File: src/rtl/usb_pkg.sv
// Shared USB controller definitions: bit-stuffer run length and FSM state encoding.
package usb_pkg;

  localparam int unsigned BS_MAX_ONES = 6;

  typedef enum logic [1:0] {
    BS_IDLE,
    BS_SEND,
    BS_STUFF
  } bs_state_t;

endpackage

File: src/rtl/usb_bit_stuffer_fsm.sv
// Bit-stuffer control: tracks the run of consecutive 1s and schedules one stuffed 0
// after every MAX_ONES of them. Outputs are combinational from state and inputs.
module usb_bit_stuffer_fsm
  import usb_pkg::*;
#(
  parameter int unsigned MAX_ONES = BS_MAX_ONES
) (
  input  logic clock,
  input  logic reset,
  input  logic in_bit,
  input  logic in_sending,
  output logic bs_sending,
  output logic pause,
  output logic pass_bit
);

  localparam int unsigned CW = $clog2(MAX_ONES + 1);

  bs_state_t       state;
  bs_state_t       state_next;
  logic [CW-1:0]   ones_cnt;
  logic [CW-1:0]   cnt_next;
  logic [CW-1:0]   cnt_inc;

  // Counter never exceeds MAX_ONES-1 when registered, so the increment cannot overflow CW.
  assign cnt_inc = ones_cnt + CW'(1);

  // State and run counter; reset drops any pending stuff bit.
  always_ff @(posedge clock) begin
    if (reset) begin
      state    <= BS_IDLE;
      ones_cnt <= '0;
    end else begin
      state    <= state_next;
      ones_cnt <= cnt_next;
    end
  end

  // Next state, counter update and output decode.
  always_comb begin
    state_next = state;
    cnt_next   = ones_cnt;
    bs_sending = 1'b0;
    pause      = 1'b0;
    pass_bit   = 1'b0;

    case (state)
      // IDLE holds a cleared counter, so it shares the pass-through path with SEND.
      BS_IDLE, BS_SEND: begin
        if (in_sending) begin
          bs_sending = 1'b1;
          pass_bit   = 1'b1;
          if (!in_bit) begin
            cnt_next   = '0;
            state_next = BS_SEND;
          end else if (cnt_inc == CW'(MAX_ONES)) begin
            cnt_next   = '0;
            state_next = BS_STUFF;
          end else begin
            cnt_next   = cnt_inc;
            state_next = BS_SEND;
          end
        end else begin
          cnt_next   = '0;
          state_next = BS_IDLE;
        end
      end

      // Stuffed 0 is emitted even if the packet just ended.
      BS_STUFF: begin
        bs_sending = 1'b1;
        pause      = 1'b1;
        cnt_next   = '0;
        state_next = in_sending ? BS_SEND : BS_IDLE;
      end

      default: begin
        cnt_next   = '0;
        state_next = BS_IDLE;
      end
    endcase
  end

endmodule

File: src/rtl/usb_bit_stuffer.sv
// Transmit-path bit stuffer: zero-latency pass-through with a 0 inserted after
// every MAX_ONES consecutive 1s; feeds the NRZI encoder.
module usb_bit_stuffer
  import usb_pkg::*;
#(
  parameter int unsigned MAX_ONES = BS_MAX_ONES
) (
  input  logic clock,
  input  logic reset,
  input  logic in_bit,
  input  logic in_sending,
  output logic out_bit,
  output logic bs_sending,
  output logic pause
);

  logic pass_bit;

  usb_bit_stuffer_fsm #(
    .MAX_ONES (MAX_ONES)
  ) u_fsm (
    .clock      (clock),
    .reset      (reset),
    .in_bit     (in_bit),
    .in_sending (in_sending),
    .bs_sending (bs_sending),
    .pause      (pause),
    .pass_bit   (pass_bit)
  );

  // Output mux: upstream bit while passing through, constant 0 otherwise.
  assign out_bit = pass_bit ? in_bit : 1'b0;

endmodule

File: config.mk
export PLATFORM = ihp-sg13g2
export DESIGN_NAME = usb_bit_stuffer
export DESIGN_NICKNAME = d
export VERILOG_FILES = /design/src/rtl/usb_pkg.sv /design/src/rtl/usb_bit_stuffer_fsm.sv /design/src/rtl/usb_bit_stuffer.sv
export SDC_FILE = /design/constraint.sdc
export NUM_CORES = 1
export LEC_CHECK = 0
export BUFFER_PORTS_ARGS = -buffer_cell sg13g2_buf_2
export CAP_MARGIN = 20
export CORE_AREA = 20 20 83 86
export DETAILED_ROUTE_END_ITERATION = 10
export DIE_AREA = 0 0 103 106
export SKIP_LAST_GASP = 1
export SYNTH_ARGS = -nofsm -noshare
export SYNTH_HDL_FRONTEND = slang
export SYNTH_SLANG_ARGS = --single-unit
File: constraint.sdc
create_clock -name clock -period 0.8 [get_ports clock]
set_input_delay 0 -clock clock [delete_from_list [all_inputs] [get_ports clock]]
set_output_delay 0 -clock clock [all_outputs]
set_load 0.05 [all_outputs]
==> results.md <==
- Outcome: finished, final reports clean
- Vert. Die Dim: 106 um
- Max-fanout violation count: 0
- Input/output buffers: 6
- Tapcells: 0
- Area delta synth->final: 27.0%
- Share of cells above drive strength 1: 0.256
- First DRT Iteration DRCs: 16
- Rows: 16
- Routability Congestion: 0.484
- I/O pin cnt: 7
- Post-CTS Setup Repair Bufs: 0
- WHS Path Cells: 3
- R2r worst-path depth: 3
- Final-layout fill cell count: 285
- Die span in x: 103 um
- Diodes inserted: 0
- Metal3 wire len: 405 um
- Detailed-route vias per instance: 4.82
- WP data required: 0.80 ns
- Top-count cell post-synth: dfrbpq_1
- Post-Syn Area per Cell: 17.2 um^2
- WL final: 743 um
- Routed Metal4 length: 0 um
- Clock Latency Late Sink: 0.15 ns
- Clock Skews: 0.00396 ns
- Clock-pin slew on the worst setup and hold paths: 0.03 ns
- Register Area: 245 um^2
- Top Layer Used: Metal3
- Hold Crit Class: in2reg
- Reg2Reg Capture Point: u_fsm.state[1]
- Prevailing post-synth register cell: dfrbpq_1
- # hold bufs at CTS: 0
- Via count: 188
- Slowest stage cell, crit path: dfrbpq_1
- Metal2 wire length: 337 um
- Cts repair resizes: 0
- Final TNS setup: 0 ns
- Slowest stage delay, CP: 0.21 ns
- Worst-path maximum fanout: 5
- Crit-path cells: nor2b_2 -> and2_1 -> buf_2
- Multi-input gate area: 178 um^2
- Setup violators final: 0
- Hold Violations, Final: 0
- Yosys top cell area share: 0.570
- Initial antenna violation count: 0
- Hold-critical path endpoint: u_fsm.state[1]
- Critical Path Source Type: flip-flop
- CP arrival: 0.68 ns
- Crit Path Class: reg2out
- Mapped Area: 430 um^2
- Layout Nets: 44
- Number of buffers created by CTS: 3
- Pwr dens: 954 mW/mm^2
- Worst hold path startpoint: in_sending
- Yosys cell types: 10
- CTS H-tree depth: 1
- Tot Pwr: 0.000521 W
- Worst path bufs/invs: 1
- CTS Root Cell: buf_2
- Initial Util: 0.114
- First-pass GRT wire length: 1130 um
- Drt drc: 0
- Post-synth top cells: dfrbpq_1 (5), a21oi_1 (4), nand2b_1 (4)
- Vias in the first global route: 191
- Antenna-violating nets left: 0
- #FFs+latches synth: 5
- Pin count of the biggest net entering global routing: 6
- Synth area leaders: dfrbpq_1 (57%), a21oi_1 (8.4%), nand2b_1 (8.4%), nand3b_1 (5.9%), nor2_1 (5.1%)
- Max cap viols: 0
- Crit. End Element: primary output
- Period utilisation layout: 0.850
- Reg2Reg Setup Slack: 0.14 ns
- Grt ovf: 0
- Crit-path leading delay family: flip-flops
- Maximum vdd drop: 0.00279 V
- Avg WL per Cell: 19.1 um
- Slew Limit Fails: 0
- Full die area: 0.0109 mm^2
- Clk sinks: 5
- FF-to-FF Start: u_fsm.ones_cnt[0]
- Fmax: 1470 MHz
- RSZ-0062 raised after global routing: false
- Leak Pwr: 202 nW
- Max Root-Sink Buffers: 2
- CTS tree: done
- Rel. slew slack: 0.953
- Post-layout min period: 0.680 ns
- Post-Synthesis Cells: 25
- Largest area contributor in the netlist: dfrbpq_1
- Pre-antenna DRT Iters: 2
- YS warnings: 1
- Slew of the pin with the lowest slew margin: 0.117 ns
- Sequential share of the synthesized area: 0.570
- Core Box Area: 0.00377 mm^2
- Total track usage: 0.0118
-- where the power goes --
| part | switching (W) | internal (W) |
|---|---|---|
| clock network | 0.0000630 | 0.0000772 |
| registers | 0.00000237 | 0.000343 |
| logic | 0.0000200 | 0.0000151 |
| total | 0.0000854 | 0.000435 |
-- state kept, by name (all words and copies together), names as in the netlist --
register        cells
u_fsm.ones_cnt      3
u_fsm.state         2
-- worst max-delay path by stage --
stage | cells past startpoint | slack (ns) | from | to
2_1_floorplan | 3 | 0.19 | u_fsm.ones_cnt[0] | u_fsm.state[0]
3_3_place_gp | 3 | 0.16 | u_fsm.ones_cnt[0] | u_fsm.state[0]
3_5_place_dp | 3 | 0.15 | u_fsm.state[1] | u_fsm.ones_cnt[2]
4_1_cts | 3 | 0.10 | u_fsm.state[1] | out_bit
5_1_grt | 3 | 0.06 | u_fsm.state[1] | out_bit
6_report | 3 | 0.12 | u_fsm.state[1] | out_bit
-- routing by layer --
metal / vias up / GRT usage
Metal4: 0 / 0
Metal1: 108 / -
Metal3: 0 / 0.0237
Metal5: - / 0
Metal2: 80 / 0.0234
-- per-stage QoR --
step / cell area, um^2 / util / hold slack (ns) / setup slack [ns] / std cells
5_1_grt: 546 / 0.145 / 0.0644 / 0.0615 / 39
4_1_cts: 546 / 0.145 / 0.0575 / 0.104 / 39
3_3_place_gp: 513 / 0.136 / 0.198 / 0.164 / 35
3_5_place_dp: 513 / 0.136 / 0.205 / 0.147 / 35
6_report: 546 / 0.145 / 0.0537 / 0.120 / 39
2_1_floorplan: 459 / - / 0.0978 / 0.193 / 29
-- worst min-delay path: stages --
cell and delay (ns):
buf_2 0.07, nand2b_1 0.05, nor2_1 0.04
-- kinds of logic (layout without fill, tap and decap cells) --
| kind of cell | count (synthesis) | count (layout) | synth area share |
|---|---|---|---|
| AND/OR/NAND/NOR | 15 | 15 | 0.329 |
| flip-flops | 5 | 5 | 0.570 |
| AO/OA/AOI/OAI | 4 | 4 | 0.0844 |
| buffers and inverters | 0 | 10 | 0 |
| other | 1 | 5 | 0.0169 |
-- layout make-up --
| type | instances | share of cell area |
|---|---|---|
| Timing Repair Buffer | 6 | 0.0997 |
| Clock buffer | 3 | 0.0498 |
| Tie cell | 5 | 0.0664 |
| Clock inverter | 1 | 0.00997 |
| Sequential cell | 5 | 0.449 |
| Multi-Input combinational cell | 19 | 0.326 |
-- cells in the final DEF (no fill, tap or decap) --
cell      instances
nor2_1            3
nand3_1           1
tiehi             5
a21oi_1           4
nor2b_1           2
nor2b_2           1
and2_1            2
inv_1             1
nand2b_1          4
buf_2             9
nand3b_1          2
dfrbpq_1          5
No activity file was read; power rests on OpenSTA's default activity.
